[config.mk]
export PLATFORM = asap7
export DESIGN_NAME = pipe_hazard_id_flat
export DESIGN_NICKNAME = d
export VERILOG_FILES = /design/src/rtl/pipe_hazard_id_if.sv /design/src/rtl/pipe_hazard_id.sv /design/src/flat_wrapper.sv
export SDC_FILE = /design/constraint.sdc
export NUM_CORES = 1
export LEC_CHECK = 0
export BUFFER_PORTS_ARGS = -buffer_cell BUFx2_ASAP7_75t_R
export CORE_MARGIN = 1.2
export CORE_UTILIZATION = 50
export CORNER = BC
export CTS_CLUSTER_DIAMETER = 40
export DETAILED_ROUTE_END_ITERATION = 10
export PLACE_DENSITY = 0.8
export SYNTH_ARGS = -nofsm -noshare
export SYNTH_HDL_FRONTEND = slang
export SYNTH_SLANG_ARGS = --single-unit
[constraint.sdc]
# times in ps, capacitances in fF
create_clock -name clk -period 180 [get_ports clk]
set_input_delay 18 -clock clk [delete_from_list [all_inputs] [get_ports clk]]
set_output_delay 18 -clock clk [all_outputs]
set_load 10 [all_outputs]
[src/rtl/pipe_hazard_id_if.sv]
`default_nettype none
// ============================================================================
// Module  : pipe_hazard_id_if
// Purpose : ID-stage decode fields in, forwarding selects and stall/bubble out.
// Revision: 1.0 - initial release
// ============================================================================
interface pipe_hazard_id_if #(
    parameter int RW = 5
);
    logic [RW-1:0] IDrs;
    logic [RW-1:0] IDrt;
    logic          IDusesRs;
    logic          IDusesRt;
    logic          IDshift;
    logic          IDaluimm;
    logic          IDstore;
    logic          IDwreg;
    logic          IDm2reg;
    logic [RW-1:0] IDwn;
    logic          flush;
    logic [1:0]    selectAlua;
    logic [1:0]    selectAlub;
    logic [1:0]    isStoreHazards;
    logic          stall;
    logic          bubble;

    modport master (
        output IDrs, IDrt, IDusesRs, IDusesRt, IDshift, IDaluimm, IDstore,
               IDwreg, IDm2reg, IDwn, flush,
        input  selectAlua, selectAlub, isStoreHazards, stall, bubble
    );

    modport slave (
        input  IDrs, IDrt, IDusesRs, IDusesRt, IDshift, IDaluimm, IDstore,
               IDwreg, IDm2reg, IDwn, flush,
        output selectAlua, selectAlub, isStoreHazards, stall, bubble
    );
endinterface
`default_nettype wire

[src/rtl/pipe_hazard_id.sv]
`default_nettype none
// ============================================================================
// Module  : pipe_hazard_id
// Purpose : ID-stage forwarding-select and load-use stall controller with a
//           private shadow of the EX and MEM destination registers.
// Revision: 1.0 - initial release
// ============================================================================
module pipe_hazard_id #(
    parameter int RW = 5
) (
    input  wire logic          clk,
    input  wire logic          clr,
    pipe_hazard_id_if.slave    bus
);
    localparam logic [1:0]    c_SEL_REG = 2'd0;
    localparam logic [1:0]    c_SEL_IMM = 2'd1;
    localparam logic [1:0]    c_SEL_MEM = 2'd2;
    localparam logic [1:0]    c_SEL_WB  = 2'd3;
    localparam logic [1:0]    c_ST_QB   = 2'd0;
    localparam logic [1:0]    c_ST_MEM  = 2'd1;
    localparam logic [1:0]    c_ST_WB   = 2'd2;
    localparam logic [RW-1:0] c_ZERO    = '0;

    // MEM-slot m2reg is never consulted: a load in MEM is already forwardable.
    logic          r_exWreg;
    logic          r_exM2reg;
    logic [RW-1:0] r_exWn;
    logic          r_memWreg;
    logic [RW-1:0] r_memWn;

    logic       w_exRs, w_exRt, w_memRs, w_memRt;
    logic [1:0] w_fwdRs, w_fwdRt;
    logic [1:0] w_selA, w_selB, w_store;
    logic       w_stall, w_bubble;

    always_comb begin
        w_exRs  = r_exWreg  && (r_exWn  != c_ZERO) && (r_exWn  == bus.IDrs);
        w_exRt  = r_exWreg  && (r_exWn  != c_ZERO) && (r_exWn  == bus.IDrt);
        w_memRs = r_memWreg && (r_memWn != c_ZERO) && (r_memWn == bus.IDrs);
        w_memRt = r_memWreg && (r_memWn != c_ZERO) && (r_memWn == bus.IDrt);

        // A producer in EX will sit in MEM when this instruction reaches EX.
        w_fwdRs = w_exRs ? c_SEL_MEM : (w_memRs ? c_SEL_WB : c_SEL_REG);
        w_fwdRt = w_exRt ? c_SEL_MEM : (w_memRt ? c_SEL_WB : c_SEL_REG);

        w_selA = c_SEL_REG;
        if (bus.IDshift)
            w_selA = c_SEL_IMM;
        else if (bus.IDusesRs)
            w_selA = w_fwdRs;

        w_selB = c_SEL_REG;
        if (bus.IDaluimm)
            w_selB = c_SEL_IMM;
        else if (bus.IDusesRt)
            w_selB = w_fwdRt;

        w_store = c_ST_QB;
        if (bus.IDstore)
            w_store = w_exRt ? c_ST_MEM : (w_memRt ? c_ST_WB : c_ST_QB);

        w_stall  = r_exM2reg &&
                   ((bus.IDusesRs && !bus.IDshift && w_exRs) ||
                    (bus.IDusesRt && w_exRt));
        w_bubble = w_stall || bus.flush;
    end

    assign bus.selectAlua     = w_selA;
    assign bus.selectAlub     = w_selB;
    assign bus.isStoreHazards = w_store;
    assign bus.stall          = w_stall;
    assign bus.bubble         = w_bubble;

    always_ff @(posedge clk or posedge clr) begin
        if (clr) begin
            r_exWreg  <= 1'b0;
            r_exM2reg <= 1'b0;
            r_exWn    <= c_ZERO;
            r_memWreg <= 1'b0;
            r_memWn   <= c_ZERO;
        end else begin
            r_memWreg <= r_exWreg;
            r_memWn   <= r_exWn;
            r_exWreg  <= bus.IDwreg  & ~w_bubble;
            r_exM2reg <= bus.IDm2reg & ~w_bubble;
            r_exWn    <= bus.IDwn;
        end
    end
endmodule
`default_nettype wire

[src/flat_wrapper.sv]
// flat-port wrapper written by rule: the top's interface ports become plain ports
module pipe_hazard_id_flat 
#(
    parameter int RW = 5
)
  (clk, clr, bus_IDrs, bus_IDrt, bus_IDusesRs, bus_IDusesRt, bus_IDshift, bus_IDaluimm, bus_IDstore, bus_IDwreg, bus_IDm2reg, bus_IDwn, bus_flush, bus_selectAlua, bus_selectAlub, bus_isStoreHazards, bus_stall, bus_bubble);
  pipe_hazard_id_if #(.RW(RW)) bus_i ();
  input  wire logic clk;
  input  wire logic clr;
  input wire logic [$bits(bus_i.IDrs)-1:0] bus_IDrs;
  input wire logic [$bits(bus_i.IDrt)-1:0] bus_IDrt;
  input wire logic [$bits(bus_i.IDusesRs)-1:0] bus_IDusesRs;
  input wire logic [$bits(bus_i.IDusesRt)-1:0] bus_IDusesRt;
  input wire logic [$bits(bus_i.IDshift)-1:0] bus_IDshift;
  input wire logic [$bits(bus_i.IDaluimm)-1:0] bus_IDaluimm;
  input wire logic [$bits(bus_i.IDstore)-1:0] bus_IDstore;
  input wire logic [$bits(bus_i.IDwreg)-1:0] bus_IDwreg;
  input wire logic [$bits(bus_i.IDm2reg)-1:0] bus_IDm2reg;
  input wire logic [$bits(bus_i.IDwn)-1:0] bus_IDwn;
  input wire logic [$bits(bus_i.flush)-1:0] bus_flush;
  output wire logic [$bits(bus_i.selectAlua)-1:0] bus_selectAlua;
  output wire logic [$bits(bus_i.selectAlub)-1:0] bus_selectAlub;
  output wire logic [$bits(bus_i.isStoreHazards)-1:0] bus_isStoreHazards;
  output wire logic [$bits(bus_i.stall)-1:0] bus_stall;
  output wire logic [$bits(bus_i.bubble)-1:0] bus_bubble;
  assign bus_i.IDrs = bus_IDrs;
  assign bus_i.IDrt = bus_IDrt;
  assign bus_i.IDusesRs = bus_IDusesRs;
  assign bus_i.IDusesRt = bus_IDusesRt;
  assign bus_i.IDshift = bus_IDshift;
  assign bus_i.IDaluimm = bus_IDaluimm;
  assign bus_i.IDstore = bus_IDstore;
  assign bus_i.IDwreg = bus_IDwreg;
  assign bus_i.IDm2reg = bus_IDm2reg;
  assign bus_i.IDwn = bus_IDwn;
  assign bus_i.flush = bus_flush;
  assign bus_selectAlua = bus_i.selectAlua;
  assign bus_selectAlub = bus_i.selectAlub;
  assign bus_isStoreHazards = bus_i.isStoreHazards;
  assign bus_stall = bus_i.stall;
  assign bus_bubble = bus_i.bubble;
  pipe_hazard_id #(.RW(RW)) u_core (.clk(clk), .clr(clr), .bus(bus_i));
endmodule
Word-level counts from Yosys, hierarchy flattened:

Index checks and enable logic that the tools add are counted.

* bits of input ports: 25
* logic and storage cells: 38
* bits in writable memories: 0
* bits in latches: 0
* bits in read-only memories: 0
* register bits: 13
* memories kept: 0

* bitwise gates (word level): 3
* shift-type cells: 0
* multiplexer cells: 11
* order comparisons: 0
* multiply operators: 0
* div/mod/pow operators: 0
* equality and inequality tests: 4
* reduce and logical (&&, ||, !) cells: 15
* add/subtract/negate cells: 0

Operators by type and width (count)
* 2-to-1 mux 2 bit: 11
* equality test 5 bit: 4
* logical AND 1 bit: 10
* nonzero test 5 bit: 2
* bitwise AND 1 bit: 2
* logical OR 1 bit: 2
* zero test 1 bit: 1
* NOT 1 bit: 1

Longest topological paths before layout:

Gate-level depths: netlist of run 1.

* word-level depth: 9
* depth in mapped cells: 4
* mapped depth without buffers: 4

Worst setup path before layout of run 1:

Ideal clock, no wire load.

* path type: register -> output
* from: register u_core.r_exWn[4]
* to: output port bus_selectAlua[0]
* arrival time: 176.6 ps
* slack: -14.6 ps
* cell stages (with the launch flop): 5
* path through: DFFASRHQNx1 -> AND5x1 -> OR4x1 -> OR4x2 -> AO21x1

* longest elaborated chain between the ends: 6
* elaborated cells between the ends (all ways): 7
* classes of those cells: eq/ne: 1; mux: 3; reduce/logical: 3

Ends and longest elaborated chain
* start: declaration: RTL line pipe_hazard_id.sv:27 `logic [RW-1:0] r_exWn;`
* start signal: assignment: RTL line pipe_hazard_id.sv:78 `r_exWn <= c_ZERO;`
* start signal: assignment: RTL line pipe_hazard_id.sv:86 `r_exWn <= bus.IDwn;`
* nonzero test 5 bit: RTL line pipe_hazard_id.sv:37 `w_exRs = r_exWreg && (r_exWn != c_ZERO) && (r_exWn == bus.IDrs);`
* logical AND 1 bit: RTL line pipe_hazard_id.sv:37
* logical AND 1 bit *: RTL line pipe_hazard_id.sv:37
* 2-to-1 mux 2 bit *: RTL line pipe_hazard_id.sv:43 `w_fwdRs = w_exRs ? c_SEL_MEM : (w_memRs ? c_SEL_WB : c_SEL_REG);`
* 2-to-1 mux 2 bit *: RTL line pipe_hazard_id.sv:49 `else if (bus.IDusesRs)`
* 2-to-1 mux 2 bit *: RTL line pipe_hazard_id.sv:47 `if (bus.IDshift)`
* end: declaration: RTL line flat_wrapper.sv:21 `output wire logic [$bits(bus_i.selectAlua)-1:0] bus_selectAlua;`

Every way passes the cells marked *; elsewhere a longest branch is shown, timed or not.

Worst setup path after layout of run 1:

* from: register u_core.r_exWn[0]
* to: output port bus_selectAlua[0]

The elaborated chain is that of the path after synthesis.

==> flow_summary.ini, run 1 <==
[drt]
drt_pre_antenna_iters = 3
wirelength_um = 266
post_drt_wl_per_cell_um = 1.486
ant_nets = 0
drt_iter0_drc = 27
num_vias = 1006
drc = 0
vias_per_cell = 5.620

[run_status]
outcome = complete, but fails checks
failed_checks = negative setup slack

[pwr]
p_leak_nw = 11.34
vdd_ir_drop_max_mv = 5.176
p_per_area_mw_per_mm2 = 12970

[critical_path]
end_kind = output pin
crit_fanout = 4
cp_data_arrival_time_ps = 206
required_ps = 162
critPathLaunchType = register
critical_path_class = reg -> out

[synthesis]
yosysSeqAreaShare_pct = 41.22
yosys-top-cells-area = DFFASRHQNx1 (41%), XOR2x2 (20%), INVx1 (4.4%)
synth_most_common_cell = XOR2x2
synth_common_cells = XOR2x2 (15), DFFASRHQNx1 (13), INVx1 (12)
ys_warn_count = 1
synth_area_leader_cell = DFFASRHQNx1
synth_top_area_share_pct = 41.22
synth_cells = 78
syn_area_um2 = 11.96
async_flop_share_pct = 100.0
yosysUniqueCellTypes = 19
ys_ff_latch = 13
avgSynthCellArea_um2 = 0.1533
synth_ff_type = DFFASRHQNx1

[clock_tree]
cts_tree = built
clock-sinks = 13
cts.clk_slew.worst_paths_ps = 17
htree_levels = 1
clk_latency_ps = 30
cts-buffers-inserted = 3
cts_root_buf = BUFx2
clk_path_buf_depth = 2

[finish]
n_antenna_cell = 0
area_delta_synth_final_pct = 55.97
multi_input_area_um2 = 6.853
regArea_um2 = 4.928
fin_util_pct = 84.53
fillCellCount = 99
nets = 171
drive_above_1_share_pct = 60.69

[die]
die-area_um2 = 53.13
die_h_um = 7.289
core-area_um2 = 22.06
rows = 17
pin_count = 33
start_util_pct = 54.20
die_w_um = 7.289

[timing]
rsz0062_at_grt = true
finalCritPeriodShare_pct = 124.6
setup_tns_ps = -310.2
worst_pin_slew_ps = 76.74
hold_viol = 0
layout_setup_ws_ps = -44.26
period_needed_ps = 224.3
finClkSkew_ps = 1.535
setup_viol = 10
maxSlewViolCount = 0
slew_headroom_pct = 76.02
fmax_mhz = 4459

[min_path]
hold_path_class = in -> async

[placed_design]
io_buffer_count = 32
gp_congestion = 0.4875
dpl.hpwl_um = 223.4

[flow_run]
drv_cap = 0

[global_route]
grt_pass1_wl_um = 444
track_usage_pct = 6.858
grt_max_degree = 14
grt-ovfl-total = 0
grt_pass1_vias = 1012
==> power by group <==
part	internal, mW	switching (mW)
logic	0.0488	0.0344
registers	0.0889	0.00649
clock network	0.0295	0.0339
total	0.167	0.0747
==> registers in the layout (all words and copies together) (netlist names) <==
name and flops:
u_core.r_exWreg 1, u_core.r_exM2reg 1, u_core.r_exWn 5, u_core.r_memWn 5
u_core.r_memWreg 1
==> worst paths after layout <==
path,startpoint,to,slack (ps),depth (start not counted)
worst max-delay path,u_core.r_exWn[0],bus_selectAlua[0],-44,5
worst min-delay path,clr,u_core.r_exM2reg,2,2
worst max register to register,u_core.r_exWn[1],u_core.r_exWreg,-10,5
worst min register to register,u_core.r_exWn[2],u_core.r_memWn[2],44,1
max in group asynchronous,clr,u_core.r_memWn[4],163,2
min in group clk,bus_IDwn[2],u_core.r_exWn[2],9,3
==> metrics by stage <==
step / total power, mW / hold WS [ps] / std cells / setup WS (ps) / cell area, um^2
after CTS: 0.2419 / 2.439 / 179 / -44.48 / 18.65
after detailed placement: 0.1719 / 19.12 / 165 / -21.66 / 16.87
after global placement: 0.1712 / 19.05 / 165 / -19.25 / 16.87
after global routing: 0.2489 / 3.524 / 179 / -49.15 / 18.65
after floorplan: 0.1468 / 8.028 / 90 / -4.861 / 12.70
final: 0.2420 / 2.052 / 179 / -44.26 / 18.65
==> kinds of logic (layout without fill, tap and decap cells) <==
family          count (synthesis)  after routing  share of synthesized area [%]
buf+inv                        12             67                          4.390
xor+xnor                       20             20                          27.07
other cells                     1             13                         0.3659
simple gates                   24             24                          19.51
compound gates                  8              8                          7.439
flops                          13             13                          41.22
==> layer usage <==
| layer | global-route usage, % | wire length [um] | vias to the layer above |
|---|---|---|---|
| M6 | 0 | 0 | 0 |
| M4 | 2.922 | 28 | 19 |
| M7 | 0 | 0 | - |
| M5 | 3.583 | 19 | 0 |
| M2 | 13.15 | 90 | 548 |
| M3 | 14.03 | 126 | 59 |
| M1 | - | - | 380 |
==> placed cells by master (no fill, tap or decap), drive strengths merged, types with 2 or more instances in the layout <==
master     Yosys  layout
BUF            0      55
XOR2          15      15
DFFASRHQN     13      13
TIEHI          1      13
INV           12      12
XNOR2          5       5
AND5           4       4
NOR2           4       4
OR4            4       4
AND2           4       4
AND4           3       3
OA211          3       3
AND3           3       3
NAND2          2       2
AO21           2       2
==> what timing repair did <==
item	in CTS	in global routing
pin swaps	8	6
endpoints found under the hold margin	5	0
gates cloned	0	0
gates resized for setup	27	0
setup buffers	0	0
hold buffers	10	0
endpoints found under the setup margin	10	10
==> critical path, stage by stage, from the launching register on <==
cell         delay (ps)
DFFASRHQNx1          55
AND5x1               25
OR4x1                30
OR4x2                30
AO21x2               18
BUFx6f               16
==> final cells by class <==
class / count / share of cell area (%)
well taps: 34 / 5.317
clock buffers: 4 / 1.564
tie cells: 13 / 3.049
inverters: 12 / 2.815
repair buffers: 51 / 24.08
multi-input cells: 52 / 36.75
flip-flops and latches: 13 / 26.43
(Power assumes the default switching activity.)
==> inputs of run 2 (changes only) <==
--- a/config.mk
+++ b/config.mk
@@ -5,6 +5,7 @@
 export SDC_FILE = /design/constraint.sdc
 export NUM_CORES = 1
 export LEC_CHECK = 0
+export ABC_AREA = 0
 export BUFFER_PORTS_ARGS = -buffer_cell BUFx2_ASAP7_75t_R
 export CORE_MARGIN = 1.2
 export CORE_UTILIZATION = 50
==> constraint.sdc (replaced) <==
# times in ps, capacitances in fF
create_clock -name clk -period 180 [get_ports clk]
set_input_delay 18 -clock clk [delete_from_list [all_inputs] [get_ports clk]]
set_output_delay 18 -clock clk [all_outputs]
set_load 2 [all_outputs]
==> run 2 against run 1 <==
Against the previous run: the flow still finishes with violations (negative setup slack); clock skew increased by 0.36 ps; critical path depth is the same; combinational power fell by 9.3%; highest routed layer unchanged.
==> flow_summary.ini, run 2 (synthesis results as in run 1) <==
[drt]
ant_nets = 0
drt_iter0_drc = 14
drt_pre_antenna_iters = 2
post_drt_wl_per_cell_um = 1.425
vias_per_cell = 5.637
wirelength_um = 255
num_vias = 1009
drc = 0

[finish]
n_antenna_cell = 0
final_common_cell = BUFx2
stdcell_count = 179
final_cell_mix = BUFx2 (38), BUFx3 (16), XOR2x2 (15)
area_delta_synth_final_pct = 51.70
drive_above_1_share_pct = 59.31
fillCellCount = 97
reg_top3 = u_core.r_exWn (5), u_core.r_memWn (5)
nets = 171

[min_path]
hold_path_class = in -> async

[global_route]
track_usage_pct = 6.180
grt_pass1_vias = 945
grt-ovfl-total = 0
grt_max_degree = 14
grt_pass1_wl_um = 410

[timing]
maxSlewViolCount = 0
worst_pin_slew_ps = 75.21
hold_viol = 0
layout_setup_ws_ps = -42.15
fmax_mhz = 4501
finalCritPeriodShare_pct = 123.4
period_needed_ps = 222.2
rsz0062_at_grt = true
finClkSkew_ps = 1.891
setup_viol = 10
slew_headroom_pct = 76.50

[die]
die_h_um = 7.289
die_w_um = 7.289
pin_count = 33
die-area_um2 = 53.13
start_util_pct = 54.20
core-area_um2 = 22.06
rows = 17

[pwr]
vdd_ir_drop_max_mv = 4.408
p_leak_nw = 10.53
total_power_mw = 0.2333
p_per_area_mw_per_mm2 = 12860

[run_status]
outcome = complete, but fails checks
failed_checks = negative setup slack

[critical_path]
end_kind = output pin
required_ps = 162
crit_fanout = 4
critPathLaunchType = register
critical_path_class = reg -> out
rrSetupSlack_ps = -18
cp_data_arrival_time_ps = 204

[clock_tree]
cts_tree = built
cts-buffers-inserted = 3
htree_levels = 1
cts_root_buf = BUFx2
clk_latency_ps = 30
clock-sinks = 13
clk_path_buf_depth = 2
cts.clk_slew.worst_paths_ps = 16

[placed_design]
io_buffer_count = 32
dp.cells = 158
gp_congestion = 0.4738
dpl.hpwl_um = 208.7

[flow_run]
drv_cap = 0
## run 2: changes by cell type in the layout (fill, tap and decap cells not counted)
cell	change
AO21x1	+1
BUFx6f	-8
AND3x2	-1
AO221x2	-1
AND2x2	+1
AO221x1	+1
NOR2x2	+1
AO21x2	-1
AND2x4	-1
BUFx3	+8
AND3x1	+1
NOR2x1	-1
## run 2: path summary, 6_finish.rpt
check | to | cells past startpoint | start
setup reg to reg | u_core.r_exWreg | 5 | u_core.r_exWn[1]
hold reg to reg | u_core.r_memWn[4] | 1 | u_core.r_exWn[4]
min in group clk | u_core.r_exWn[1] | 3 | bus_IDwn[1]
hold / removal | u_core.r_exWreg | 2 | clr
max in group asynchronous | u_core.r_memWn[1] | 2 | clr
setup / recovery | bus_stall | 5 | u_core.r_exWn[1]
## run 2: repair_timing
| item | CTS | global route |
|---|---|---|
| pin swaps | 7 | 10 |
| endpoints found under the setup margin | 10 | 10 |
| hold buffers | 10 | 0 |
| cloned | 0 | 0 |
| setup buffers | 4 | 3 |
| endpoints found under the hold margin | 5 | 0 |
| gates resized for setup | 6 | 6 |
## run 2: through the flow
step	TNS, ps	util [%]	worst slack [ps]	hold WS (ps)	area, um^2
floorplan	0	-	4.519	8.028	12.48
global placement	-31.21	72.44	-7.976	19.09	15.98
detailed placement	-35.74	72.44	-11.23	19.11	15.98
CTS	-312.4	79.78	-41.21	2.692	17.60
global route	-392.0	82.22	-46.18	3.471	18.14
finish	-349.3	82.22	-42.15	2.230	18.14
## run 2: metal layers
| layer | vias to the layer above | share of wire, % | routed length [um] | global-route usage (%) |
|---|---|---|---|---|
| M6 | 0 | 0 | 0 | 0 |
| M2 | 541 | 35 | 90 | 12.42 |
| M7 | - | 0 | 0 | 0 |
| M5 | 0 | 7.1 | 18 | 3.667 |
| M3 | 70 | 47 | 119 | 12.11 |
| M1 | 381 | - | - | - |
| M4 | 17 | 10 | 26 | 2.273 |
## run 2: critical path, cell delays in order, from the launching register on
cell         delay, ps
DFFASRHQNx1         52
XNOR2x2             30
OR4x1               35
OR4x1               33
OAI21x1              8
BUFx3               15
## run 2: area by class of cell
cell class	instances	area (um^2)	share of cell area, %
Timing Repair Buffer	51	4.024	22.19
Clock buffer	4	0.2916	1.608
Multi-Input combinational cell	52	6.809	37.54
Sequential cell	13	4.928	27.17
Tap cell	34	0.9914	5.466
Inverter	12	0.5249	2.894
Tie cell	13	0.5686	3.135
## run 2: report_power, final
| group | internal, mW | switching (mW) |
|---|---|---|
| combinational | 0.0466 | 0.0289 |
| sequential | 0.0889 | 0.00716 |
| clock | 0.0295 | 0.0323 |
| total | 0.165 | 0.0683 |
